## config.mk

```make
export PLATFORM = ihp-sg13g2
export DESIGN_NAME = uart_rx_8x
export DESIGN_NICKNAME = d
export VERILOG_FILES = /design/src/rtl/uart_pkg.sv /design/src/rtl/uart_baud_tick.sv /design/src/rtl/uart_rx_8x.sv
export SDC_FILE = /design/constraint.sdc
export NUM_CORES = 1
export LEC_CHECK = 0
export BUFFER_PORTS_ARGS = -buffer_cell sg13g2_buf_2
export CAP_MARGIN = 20
export CORE_ASPECT_RATIO = 0.5
export CORE_MARGIN = 20
export CORE_UTILIZATION = 40
export CTS_CLUSTER_DIAMETER = 40
export CTS_CLUSTER_SIZE = 4
export DETAILED_ROUTE_END_ITERATION = 10
export GPL_ROUTABILITY_DRIVEN = 0
export GPL_TIMING_DRIVEN = 1
export PLACE_DENSITY_LB_ADDON = 0.2
export SLEW_MARGIN = 10
export SYNTH_ARGS = -nofsm -noshare
export SYNTH_HDL_FRONTEND = slang
export SYNTH_SLANG_ARGS = --single-unit
```

## constraint.sdc

```tcl
create_clock -name CLK_48M -period 2.7 [get_ports CLK_48M]
set_clock_uncertainty 0.05 [all_clocks]
set_input_delay 0.135 -clock CLK_48M [delete_from_list [all_inputs] [get_ports CLK_48M]]
set_output_delay 0.135 -clock CLK_48M [all_outputs]
set_load 0.02 [all_outputs]
```

## src/rtl/uart_pkg.sv

```systemverilog
// uart_pkg: shared receiver state type, vote sample indices and baud divider helper.
// Imported by uart_rx_8x and intended for the companion transmitter.
package uart_pkg;

    typedef enum logic [2:0] {
        IDLE,
        START,
        DATA,
        STOP,
        BREAK
    } uart_state_e;

    localparam logic [2:0] VOTE_A    = 3'd3;
    localparam logic [2:0] VOTE_B    = 3'd4;
    localparam logic [2:0] VOTE_C    = 3'd5;
    localparam logic [2:0] LAST_SIDX = 3'd7;

    function automatic int unsigned calc_div(
        input int unsigned clk_freq,
        input int unsigned baud,
        input int unsigned os
    );
        return clk_freq / (baud * os);
    endfunction

endpackage

```

## src/rtl/uart_baud_tick.sv

```systemverilog
// uart_baud_tick: free-running divider, one-cycle tick every DIV clocks.
// Ports: CLK_48M clock, RST_N sync active-low reset, tick_o oversample tick.
module uart_baud_tick #(
    parameter int unsigned DIV = 625
) (
    input  logic CLK_48M,
    input  logic RST_N,
    output logic tick_o
);

    localparam int unsigned CW = (DIV > 1) ? $clog2(DIV) : 1;
    localparam logic [CW-1:0] LAST = CW'(DIV - 1);

    logic [CW-1:0] cnt_q;
    logic [CW-1:0] cnt_d;

    always_comb begin
        tick_o = (cnt_q == LAST);
        cnt_d  = tick_o ? '0 : cnt_q + 1'b1;
    end

    always_ff @(posedge CLK_48M) begin
        if (!RST_N) begin
            cnt_q <= '0;
        end else begin
            cnt_q <= cnt_d;
        end
    end

endmodule

```

## src/rtl/uart_rx_8x.sv

```systemverilog
// uart_rx_8x: 8x-oversampled 8N1 receiver with 3-sample majority vote.
// Ports: CLK_48M, RST_N, UART_TX line in, RX_DATA/RX_VALID/RX_READY, FRAME_ERR, OVERRUN.
module uart_rx_8x
    import uart_pkg::*;
#(
    parameter int unsigned CLK_FREQ   = 48000000,
    parameter int unsigned BAUD       = 9600,
    parameter int unsigned OVERSAMPLE = 8
) (
    input  logic       CLK_48M,
    input  logic       RST_N,
    input  logic       UART_TX,
    output logic [7:0] RX_DATA,
    output logic       RX_VALID,
    input  logic       RX_READY,
    output logic       FRAME_ERR,
    output logic       OVERRUN
);

    localparam int unsigned DIV = calc_div(CLK_FREQ, BAUD, OVERSAMPLE);

    logic tick;

    uart_baud_tick #(
        .DIV(DIV)
    ) u_tick (
        .CLK_48M(CLK_48M),
        .RST_N  (RST_N),
        .tick_o (tick)
    );

    logic        sync1_q, sync2_q;
    uart_state_e state_q, state_d;
    logic [2:0]  sidx_q, sidx_d;
    logic [2:0]  bitcnt_q, bitcnt_d;
    logic        v3_q, v3_d;
    logic        v4_q, v4_d;
    logic [7:0]  shreg_q, shreg_d;
    logic [7:0]  data_q, data_d;
    logic        valid_q, valid_d;
    logic        ferr_q, ferr_d;
    logic        ovr_q, ovr_d;
    logic        rxs;
    logic        vote;
    logic        done;

    assign rxs = sync2_q;
    // Samples 3 and 4 are held; sample 5 is the live line value.
    assign vote = (v3_q & v4_q) | (v3_q & rxs) | (v4_q & rxs);

    always_comb begin
        state_d  = state_q;
        sidx_d   = sidx_q;
        bitcnt_d = bitcnt_q;
        v3_d     = v3_q;
        v4_d     = v4_q;
        shreg_d  = shreg_q;
        data_d   = data_q;
        valid_d  = valid_q;
        ferr_d   = 1'b0;
        ovr_d    = 1'b0;
        done     = 1'b0;

        if (tick) begin
            sidx_d = sidx_q + 3'd1;
            if (sidx_q == VOTE_A) v3_d = rxs;
            if (sidx_q == VOTE_B) v4_d = rxs;
            unique case (state_q)
                IDLE: begin
                    // Detecting tick counts as sample 0.
                    if (!rxs) begin
                        state_d = START;
                        sidx_d  = 3'd1;
                    end
                end
                START: begin
                    if (sidx_q == VOTE_C && vote) begin
                        state_d = IDLE;
                    end else if (sidx_q == LAST_SIDX) begin
                        state_d  = DATA;
                        bitcnt_d = 3'd0;
                    end
                end
                DATA: begin
                    if (sidx_q == VOTE_C) shreg_d[bitcnt_q] = vote;
                    if (sidx_q == LAST_SIDX) begin
                        bitcnt_d = bitcnt_q + 3'd1;
                        if (bitcnt_q == 3'd7) state_d = STOP;
                    end
                end
                STOP: begin
                    // Decide mid stop bit and return to IDLE early to resync.
                    if (sidx_q == VOTE_C) begin
                        if (vote) begin
                            done    = 1'b1;
                            state_d = IDLE;
                        end else begin
                            ferr_d  = 1'b1;
                            state_d = BREAK;
                        end
                    end
                end
                BREAK: begin
                    if (rxs) state_d = IDLE;
                end
                default: state_d = IDLE;
            endcase
        end

        if (done) begin
            // A same-cycle handshake frees the holding register.
            if (!valid_q || RX_READY) begin
                data_d  = shreg_q;
                valid_d = 1'b1;
            end else begin
                ovr_d = 1'b1;
            end
        end else if (valid_q && RX_READY) begin
            valid_d = 1'b0;
        end
    end

    always_ff @(posedge CLK_48M) begin
        if (!RST_N) begin
            sync1_q  <= 1'b1;
            sync2_q  <= 1'b1;
            state_q  <= IDLE;
            sidx_q   <= 3'd0;
            bitcnt_q <= 3'd0;
            v3_q     <= 1'b1;
            v4_q     <= 1'b1;
            shreg_q  <= 8'h00;
            data_q   <= 8'h00;
            valid_q  <= 1'b0;
            ferr_q   <= 1'b0;
            ovr_q    <= 1'b0;
        end else begin
            sync1_q  <= UART_TX;
            sync2_q  <= sync1_q;
            state_q  <= state_d;
            sidx_q   <= sidx_d;
            bitcnt_q <= bitcnt_d;
            v3_q     <= v3_d;
            v4_q     <= v4_d;
            shreg_q  <= shreg_d;
            data_q   <= data_d;
            valid_q  <= valid_d;
            ferr_q   <= ferr_d;
            ovr_q    <= ovr_d;
        end
    end

    assign RX_DATA   = data_q;
    assign RX_VALID  = valid_q;
    assign FRAME_ERR = ferr_q;
    assign OVERRUN   = ovr_q;

endmodule

```

==> impl_metrics.tcl, run 1 <==
set metrics [dict create \
    status "finished clean" \
    p_leak_nw 293.2 \
    tritoncts "built" \
    firstDrtPassIters 4 \
    p_int_uw 973.6 \
    cp-start-kind "flop" \
    syn-cell-area_sq_um 3817 \
    cts_sinks 42 \
    finalSetupViolCount 0 \
    max_cap_violations 0 \
    crit_chain "nand3b_1 > nor3_1 > nand4_1 > buf_1 > mux2_1 > and2_1" \
    drv_slew 0 \
    wl_per_cell_um 19.95 \
    post-route-util_pct 49.87 \
    power_switching_uw 164.6 \
    cp.required_ns 2.76 \
    dpl_cell_area_sq_um 4235 \
    io_pins 15 \
    h-tree-depth 3 \
    synth_mux_area_share_pct 6.654 \
    reg2regPathDepth 6 \
    cts-root-buf "buf_4" \
    hold_viol 0 \
    r2r_slack_ns 1.14 \
    tap_cells 0 \
    path_clk_slew_ns 0.05 \
    die_width_um 178.2 \
    synthMostInstantiatedCell "dfrbpq_1" \
    rsz0062_at_grt "false" \
    grt_pass1_wl_mm 9.396 \
    reg2reg_to "RX_DATA[4]" \
    vias_per_cell 5.561 \
    synthXorXnorAreaFrac_pct 4.183 \
    synth_top_area_cell "dfrbpq_1" \
    dieArea_sq_um 19430 \
    power_frac_comb_pct 2.1 \
    cts.path.max_buffers 2 \
    power_density_nw_per_um2 257.9 \
    max_slew_margin_pct 82.35 \
    drc_errors 0 \
    dpl.hpwl_mm 4.305 \
    min_path_type "in2reg" \
    vias 1585 \
    netlist_top_cells_area "dfrbpq_1 54%, mux2_1 6.7%, nor2_1 4.2%, nand4_1 3.4%, nand2_1 3.2%" \
    grt-ovfl-total 0 \
    drv_fanout 0 \
    initial_core_util_pct 43.12 \
    crit_fanout 8 \
    ys_seq_elements 42 \
    yosys.area_share.simple_pct 27.95 \
    nFillCells 514 \
    ant_nets 0 \
    core-area_sq_um 8852 \
    ys.flop_type "dfrbpq_1" \
    min-delay-start "RST_N" \
    synth_top_area_share_pct 53.90 \
    synth_cell_types 27 \
    crit_type "reg2reg" \
    period_minus_slack_ns 1.557 \
    instances_no_fill 285 \
    drt_iter0_drc 41 \
    clk_latency_ns 0.23 \
    min_path_cells 2 \
    grt_max_degree 9 \
    clock.fmax_ghz 0.6421 \
    synthToLayoutAreaGrowth_pct 15.64 \
    min_to "sync1_q" \
    grt_use_total_pct 4.203 \
    synth_compound_area_share_pct 4.418 \
    worst_path_max_delay_cell "nor3_1" \
    worst_pin_slew_ns 0.4425 \
    numPortBuffers 14 \
    synth_cells 214 \
    multi_input_area_sq_um 1649 \
    slowest_delay_ns 0.27 \
    end_kind "flop" \
    synth_comb_area_leader "simple AND/OR/NAND/NOR gates" \
    grt_pass1_vias 1604 \
    seqCellArea_sq_um 2058 \
    tns_ns 0 \
    pwr-share-clk_pct 24.1 \
    drive_above_1_share_pct 9.123 \
    switching_share_pct 14.46 \
    cpLargestDelayFamily "simple AND/OR/NAND/NOR gates" \
    pwr-share-seq_pct 73.9 \
    die_h_um 109.1 \
    cp_num_buf_inv 1 \
    finalInstanceArea_sq_um 4414 \
    syn-mean-instance-area_sq_um 17.84 \
    ir_drop_mv 3.301 \
    yosysWarnings 1 \
    ys_seq_area_share_pct 53.90 \
    r2r_start "sidx_q[0]" \
    cts_buffers 9 \
    layout.nets 285 \
    wirelength_mm 5.685 \
    period_share_pct 57.68 \
    n_antenna_cell 0 \
    synthTopCellsByCount "42 x dfrbpq_1, 22 x nor2_1, 17 x nand2_1, 14 x mux2_1, 13 x and2_1" \
    rows 17 \
    dp_cells 269 \
    antenna_found_initial 0 \
    cp.arrival_ns 1.62 \
    timing.hold.ws_ns 0.02893 \
]
-- logic make-up after synthesis --
group,count (synthesis)
xor gates and xnor gates,11
buffers and inverters,15
and+or+nand+nor,114
muxes,14
DFF,42
AOI/OAI and AO/OA,17
other,1
-- power by group through the flow --
stage	registers (mW)	logic (mW)	clock network, mW
floorplan	0.851	0.0169	0
global placement	0.851	0.0217	0
detailed placement	0.852	0.0220	0
CTS	0.840	0.0229	0.286
global route	0.840	0.0269	0.308
finish	0.841	0.0235	0.274
-- layer usage --
| metal | share of wire, % | vias to the layer above | global-route usage, % | routed length (um) |
|---|---|---|---|---|
| Metal4 | 2.2 | 2 | 0 | 127 |
| Metal1 | - | 872 | - | - |
| Metal5 | 0.035 | - | 0 | 2 |
| Metal2 | 54 | 677 | 10.45 | 3050 |
| Metal3 | 44 | 34 | 6.758 | 2505 |
-- sequential cells by signal, summed over array words and instances, names as in the netlist --
name and count:
u_tick.cnt_q 10, RX_DATA 8, shreg_q 8, bitcnt_q 3, sidx_q 3, state_q 3
FRAME_ERR 1, OVERRUN 1, RX_VALID 1, rxs 1, sync1_q 1, v3_q 1
v4_q 1
-- layout make-up --
cell class	instances	area share [%]
repair buffers	23	4.562
multi-input cells	156	37.36
clock inverters	6	0.7398
clock buffers	9	2.959
flip-flops and latches	42	46.61
tie cells	42	6.905
inverters	7	0.8631
-- through the flow --
stage | power (mW) | setup WS, ns
after CTS | 1.149 | 1.137
after detailed placement | 0.8736 | 1.154
final | 1.138 | 1.143
after global placement | 0.8732 | 1.153
after global routing | 1.175 | 0.9662
after floorplan | 0.8678 | 1.317
-- layout by cell type, fill, tap and decap left out, types with 2 or more instances in the layout --
| cell | count |
|---|---|
| nand2_1 | 17 |
| or4_1 | 3 |
| xor2_1 | 7 |
| dfrbpq_1 | 42 |
| a21oi_1 | 10 |
| mux2_1 | 14 |
| nor4_1 | 4 |
| and3_1 | 2 |
| a221oi_1 | 2 |
| tiehi | 42 |
| buf_4 | 9 |
| nor2_1 | 22 |
| nor3_1 | 5 |
| nand3_1 | 11 |
| a22oi_1 | 2 |
| inv_1 | 13 |
| buf_1 | 8 |
| and2_1 | 13 |
| nor4_2 | 2 |
| nor2b_1 | 5 |
| o21ai_1 | 3 |
| buf_2 | 14 |
| xnor2_1 | 4 |
| nand2b_1 | 11 |
| nand3b_1 | 5 |
| nand4_1 | 12 |
-- worst register-to-register path, stage by stage, from the launching register on --
cell and delay, ns:
dfrbpq_1 0.26, nand3b_1 0.22, nor3_1 0.27, nand4_1 0.15, buf_1 0.22, mux2_1 0.18, and2_1 0.08
-- repair_timing --
item | 4_1_cts | 5_1_grt
setup endpoints to repair | 0 | 0
hold endpoints to repair | 1 | 0
gates resized for setup | 0 | 0
hold buffers | 1 | 0
setup buffers | 0 | 0
-- worst max-delay path by stage --
stage               startpoint          to  slack, ns  depth (start not counted)
2_1_floorplan  u_tick.cnt_q[0]  RX_DATA[0]       1.32                          6
3_3_place_gp         sidx_q[0]  RX_DATA[4]       1.15                          6
3_5_place_dp         sidx_q[0]  RX_DATA[4]       1.15                          6
4_1_cts              sidx_q[0]  RX_DATA[4]       1.14                          6
5_1_grt              sidx_q[0]  shreg_q[4]       0.97                          5
6_report             sidx_q[0]  RX_DATA[4]       1.14                          6
(Power assumes the default switching activity.)
==> inputs of run 2 (changes only) <==
==> constraint.sdc (replaced) <==
create_clock -name CLK_48M -period 1.35 [get_ports CLK_48M]
set_clock_uncertainty 0.05 [all_clocks]
set_input_delay 0.0675 -clock CLK_48M [delete_from_list [all_inputs] [get_ports CLK_48M]]
set_output_delay 0.0675 -clock CLK_48M [all_outputs]
set_load 0.02 [all_outputs]
==> run 2 against run 1 <==
  * Flip-flop and latch count did not move
  * Cell area grew 6.5%
  * Core utilization rose by 3.2 points
  * Critical path type unchanged
  * Largest power group unchanged
==> impl_metrics.tcl, run 2 (same netlist as run 1, synthesis figures left out) <==
set metrics [dict create \
    status "finished clean" \
    top_register "u_tick.cnt_q" \
    cts_buffers 9 \
    vias_per_cell 5.313 \
    dp_cells 287 \
    clock.fmax_ghz 0.7569 \
    busiest_layer "Metal2" \
    wirelength_mm 5.920 \
    finalSetupViolCount 0 \
    crit_chain "nand3b_1 > buf_1 > nor3_1 > nand4_1 > buf_4 > mux2_1 > and2_1" \
    largest_reg_flops 10 \
    slowest_delay_ns 0.21 \
    ir_drop_mv 2.247 \
    grt_pass1_wl_mm 9.698 \
    ant_nets 0 \
    p_leak_nw 277.7 \
    path_clk_slew_ns 0.04 \
    metal3_usage_pct 6.920 \
    period_minus_slack_ns 1.321 \
    antenna_found_initial 0 \
    final_cell_mix "42 x dfrbpq_1, 42 x tiehi, 32 x buf_1" \
    die_h_um 109.1 \
    core-area_sq_um 8852 \
    rows 17 \
    instances_no_fill 316 \
    n_antenna_cell 0 \
    cts.path.max_buffers 2 \
    end_kind "flop" \
    wl_per_cell_um 18.73 \
    dpl_cell_area_sq_um 4369 \
    layout.nets 316 \
    synthToLayoutAreaGrowth_pct 23.15 \
    drv_fanout 0 \
    metal2_usage_pct 11.03 \
    grt_use_metal4_pct 0 \
    firstDrtPassIters 4 \
    dpl.hpwl_mm 4.502 \
    grt-ovfl-total 0 \
    die_width_um 178.2 \
    grt_use_total_pct 4.375 \
    cts-root-buf "buf_4" \
    crit_type "reg2reg" \
    vias 1679 \
    grt_max_degree 9 \
    cp-start-kind "flop" \
    worst_pin_slew_ns 0.3296 \
    tap_cells 0 \
    worst_path_max_delay_cell "dfrbpq_1" \
    numPortBuffers 14 \
    tritoncts "built" \
    timing.hold.ws_ns 0.2179 \
    clk_latency_ns 0.23 \
    period_share_pct 97.87 \
    grt_pass1_vias 1674 \
    max_slew_margin_pct 86.86 \
    rsz0062_at_grt "true" \
    min_path_type "reg2reg" \
    crit_fanout 8 \
    h-tree-depth 3 \
    drv_slew 0 \
    nFillCells 503 \
    finalInstanceArea_sq_um 4701 \
    drive_above_1_share_pct 11.39 \
    drc_errors 0 \
    cp.arrival_ns 1.38 \
    initial_core_util_pct 43.12 \
    max_cap_violations 0 \
    hold_viol 0 \
    dieArea_sq_um 19430 \
    cts_sinks 42 \
    cp.required_ns 1.41 \
    power_density_nw_per_um2 483.0 \
    io_pins 15 \
    drt_iter0_drc 79 \
]
run 2: cell types whose count changed in the layout (fill, tap and decap cells not counted), moves of 2 or more:
cell / delta
a21oi_1: -2
a21oi_2: +2
buf_1: +24
buf_2: +4
dlygate4sd3_1: +2
run 2: report_power, final:
group | switching (mW) | internal (mW)
Clock | 0.276 | 0.258
Combinational | 0.0378 | 0.0203
Sequential | 0.00325 | 1.68
Total | 0.317 | 1.95
run 2: per-stage QoR:
stage	setup slack, ns	utilization (%)	total power [mW]	TNS (ns)
after floorplan	0.01388	-	1.735	0
after global placement	0.02981	49.35	1.750	0
after detailed placement	-0.004701	49.35	1.751	-0.006570
after CTS	0.005993	51.85	2.298	0
after global routing	-0.07484	53.11	2.359	-0.8790
final	0.02879	53.11	2.271	0
run 2: repair_timing:
action,4_1_cts,5_1_grt
pin swaps,1,13
gates cloned,0,0
hold endpoints to repair,3,0
endpoints found under the setup margin,5,24
hold buffers,3,0
gates resized for setup,1,6
setup buffers,1,10
run 2: routing by layer:
layer	up-vias	share of wire, %	wire length, um
Metal5	-	0	0
Metal4	0	2.4	140
Metal3	26	42	2488
Metal2	720	56	3291
Metal1	933	-	-
run 2: worst paths after layout:
check | cells after the start | slack (ns) | startpoint | to
min reg2reg | 1 | 0.22 | sync1_q | rxs
max reg2reg | 7 | 0.03 | sidx_q[2] | RX_DATA[1]
min | 1 | 0.22 | sync1_q | rxs
max | 7 | 0.03 | sidx_q[2] | RX_DATA[1]
run 2: final cells by class:
cell class / instances / area (sq um) / share of cell area (%)
multi-input cells: 156 / 1678 / 35.70
clock buffers: 9 / 130.6 / 2.779
flip-flops and latches: 42 / 2058 / 43.77
clock inverters: 6 / 32.66 / 0.6947
repair buffers: 54 / 459.0 / 9.765
inverters: 7 / 38.10 / 0.8105
tie cells: 42 / 304.8 / 6.484
run 2: critical path: cells and delay by family (launching register included):
family	cells	cell delay [ns]
simple gates	4	0.55
buf+inv	2	0.25
flops	1	0.21
mux	1	0.15
==> inputs of run 3 (changes only) <==
--- a/config.mk
+++ b/config.mk
@@ -8,8 +8,9 @@
 export BUFFER_PORTS_ARGS = -buffer_cell sg13g2_buf_2
 export CAP_MARGIN = 20
 export CORE_ASPECT_RATIO = 0.5
-export CORE_MARGIN = 20
+export CORE_MARGIN = 22
 export CORE_UTILIZATION = 40
+export CTS_BUF_LIST = sg13g2_buf_4
 export CTS_CLUSTER_DIAMETER = 40
 export CTS_CLUSTER_SIZE = 4
 export DETAILED_ROUTE_END_ITERATION = 10
==> run 3 against run 2 <==
  * Routed wire length down 1.2%
  * Flip-flop and latch count unchanged
  * Setup slack better by 0.034 ns
  * Total power up 0.23%
  * Register-to-register slack better by 0.03 ns
  * Via count down 1.0%
  * Die area up 6.0%
  * Critical path type unchanged
  * Critical endpoint is now bitcnt_q[2]
==> impl_metrics.tcl, run 3 (same netlist as run 1, synthesis figures left out) <==
set metrics [dict create \
    max_slew_margin_pct 88.88 \
    drv_fanout 0 \
    firstDrtPassIters 4 \
    layout_commonest_cell "tiehi" \
    largest_reg_flops 10 \
    antenna_found_initial 0 \
    core-area_sq_um 9373 \
    numPortBuffers 14 \
    crit_chain "or4_1 > buf_1 > nor4_2 > buf_1 > nand3_1 > nand3b_1 > nand3_1" \
    grt_pass1_vias 1674 \
    wirelength_mm 5.847 \
    grt-ovfl-total 0 \
    vias 1662 \
    max_cap_violations 0 \
    path_clk_slew_ns 0.04 \
    power_mw 2.276 \
    die_h_um 113.1 \
    cp-start-kind "flop" \
    nFillCells 536 \
    tap_cells 0 \
    clock.fmax_ghz 0.7769 \
    dpl.hpwl_mm 4.419 \
    finalSetupViolCount 0 \
    crit_fanout 3 \
    grt_use_metal4_pct 0 \
    metal3_usage_pct 6.371 \
    status "finished clean" \
    vias_per_cell 5.396 \
    io_pins 15 \
    min_path_type "in2reg" \
    r2r_slack_ns 0.06 \
    grt_pass1_wl_mm 9.892 \
    drc_errors 0 \
    grt_max_degree 9 \
    rsz0062_at_grt "true" \
    busiest_layer "Metal2" \
    wl_per_cell_um 18.98 \
    period_share_pct 95.35 \
    power_density_nw_per_um2 493.0 \
    metal2_usage_pct 11.04 \
    drive_above_1_share_pct 11.04 \
    p_leak_nw 316.6 \
    dpl_cell_area_sq_um 4360 \
    tns_ns 0 \
    worst_path_max_delay_cell "or4_1" \
    die_width_um 182.2 \
    n_antenna_cell 0 \
    h-tree-depth 3 \
    ir_drop_mv 1.994 \
    top_register "u_tick.cnt_q" \
    cts-root-buf "buf_4" \
    ant_nets 0 \
    crit_type "reg2reg" \
    finalInstanceArea_sq_um 4616 \
    clk_latency_ns 0.23 \
    cp.required_ns 1.41 \
    timing.hold.ws_ns 0.01120 \
    worst_pin_slew_ns 0.2789 \
    tritoncts "built" \
    drt_iter0_drc 115 \
    cts_sinks 42 \
    initial_core_util_pct 40.73 \
    final_cell_mix "42 x tiehi, 40 x dfrbpq_1, 25 x buf_1" \
    end_kind "flop" \
    rows 18 \
    slowest_delay_ns 0.24 \
    dieArea_sq_um 20600 \
    cts_buffers 9 \
    cts.path.max_buffers 2 \
    drv_slew 0 \
    layout.nets 308 \
    synthToLayoutAreaGrowth_pct 20.91 \
    hold_viol 0 \
    cp.arrival_ns 1.35 \
    grt_use_total_pct 4.186 \
    period_minus_slack_ns 1.287 \
]
run 3: cell types whose count changed in the layout (fill, tap and decap cells not counted), moves of 2 or more:
cell and delta:
a21oi_1 +2, a21oi_2 -2, buf_1 -7, dfrbpq_1 -2
dfrbpq_2 +2
run 3: final cells by class:
type	instances	area, sq um	area share [%]
clock buffers	9	130.6	2.830
clock inverters	6	32.66	0.7075
inverters	7	38.10	0.8255
multi-input cells	156	1657	35.89
flip-flops and latches	42	2061	44.65
tie cells	42	304.8	6.604
repair buffers	46	391.9	8.491
run 3: path summary, 6_finish.rpt:
check / end / cells past startpoint / from
worst min-delay path: OVERRUN / 3 / RX_READY
worst max-delay path: bitcnt_q[2] / 7 / u_tick.cnt_q[2]
worst min register to register: rxs / 1 / sync1_q
worst max register to register: bitcnt_q[2] / 7 / u_tick.cnt_q[2]
run 3: repair_timing:
action	in CTS	in global routing
pin swaps	0	13
hold endpoints to repair	3	0
hold buffers	2	0
setup buffers	0	5
cloned	0	0
resized for setup	1	7
setup endpoints to repair	2	24
run 3: metrics by stage:
stage               setup WS (ns)  cells  utilization [%]
floorplan                 0.01388    255                -
global placement         0.006566    286            46.52
detailed placement      -0.004509    286            46.52
CTS                     -0.003093    303            48.63
global route             -0.05956    308            49.25
finish                    0.06278    308            49.25
run 3: per-layer routing:
layer   vias to the layer above  share of wire (%)  routed length (um)
Metal1                      922                  -                   -
Metal2                      711                 55                3209
Metal3                       29                 43                2535
Metal4                        0                1.7                 102
Metal5                        -                  0                   0
run 3: critical path: cells and delay by family, from the launching register on:
kind / cells / cell delay [ns]
buf+inv: 2 / 0.22
flops: 1 / 0.18
simple gates: 5 / 0.72
run 3: power by group:
group | internal (mW) | switching [mW]
registers | 1.68 | 0.00314
clock network | 0.258 | 0.282
logic | 0.0188 | 0.0379
total | 1.95 | 0.323
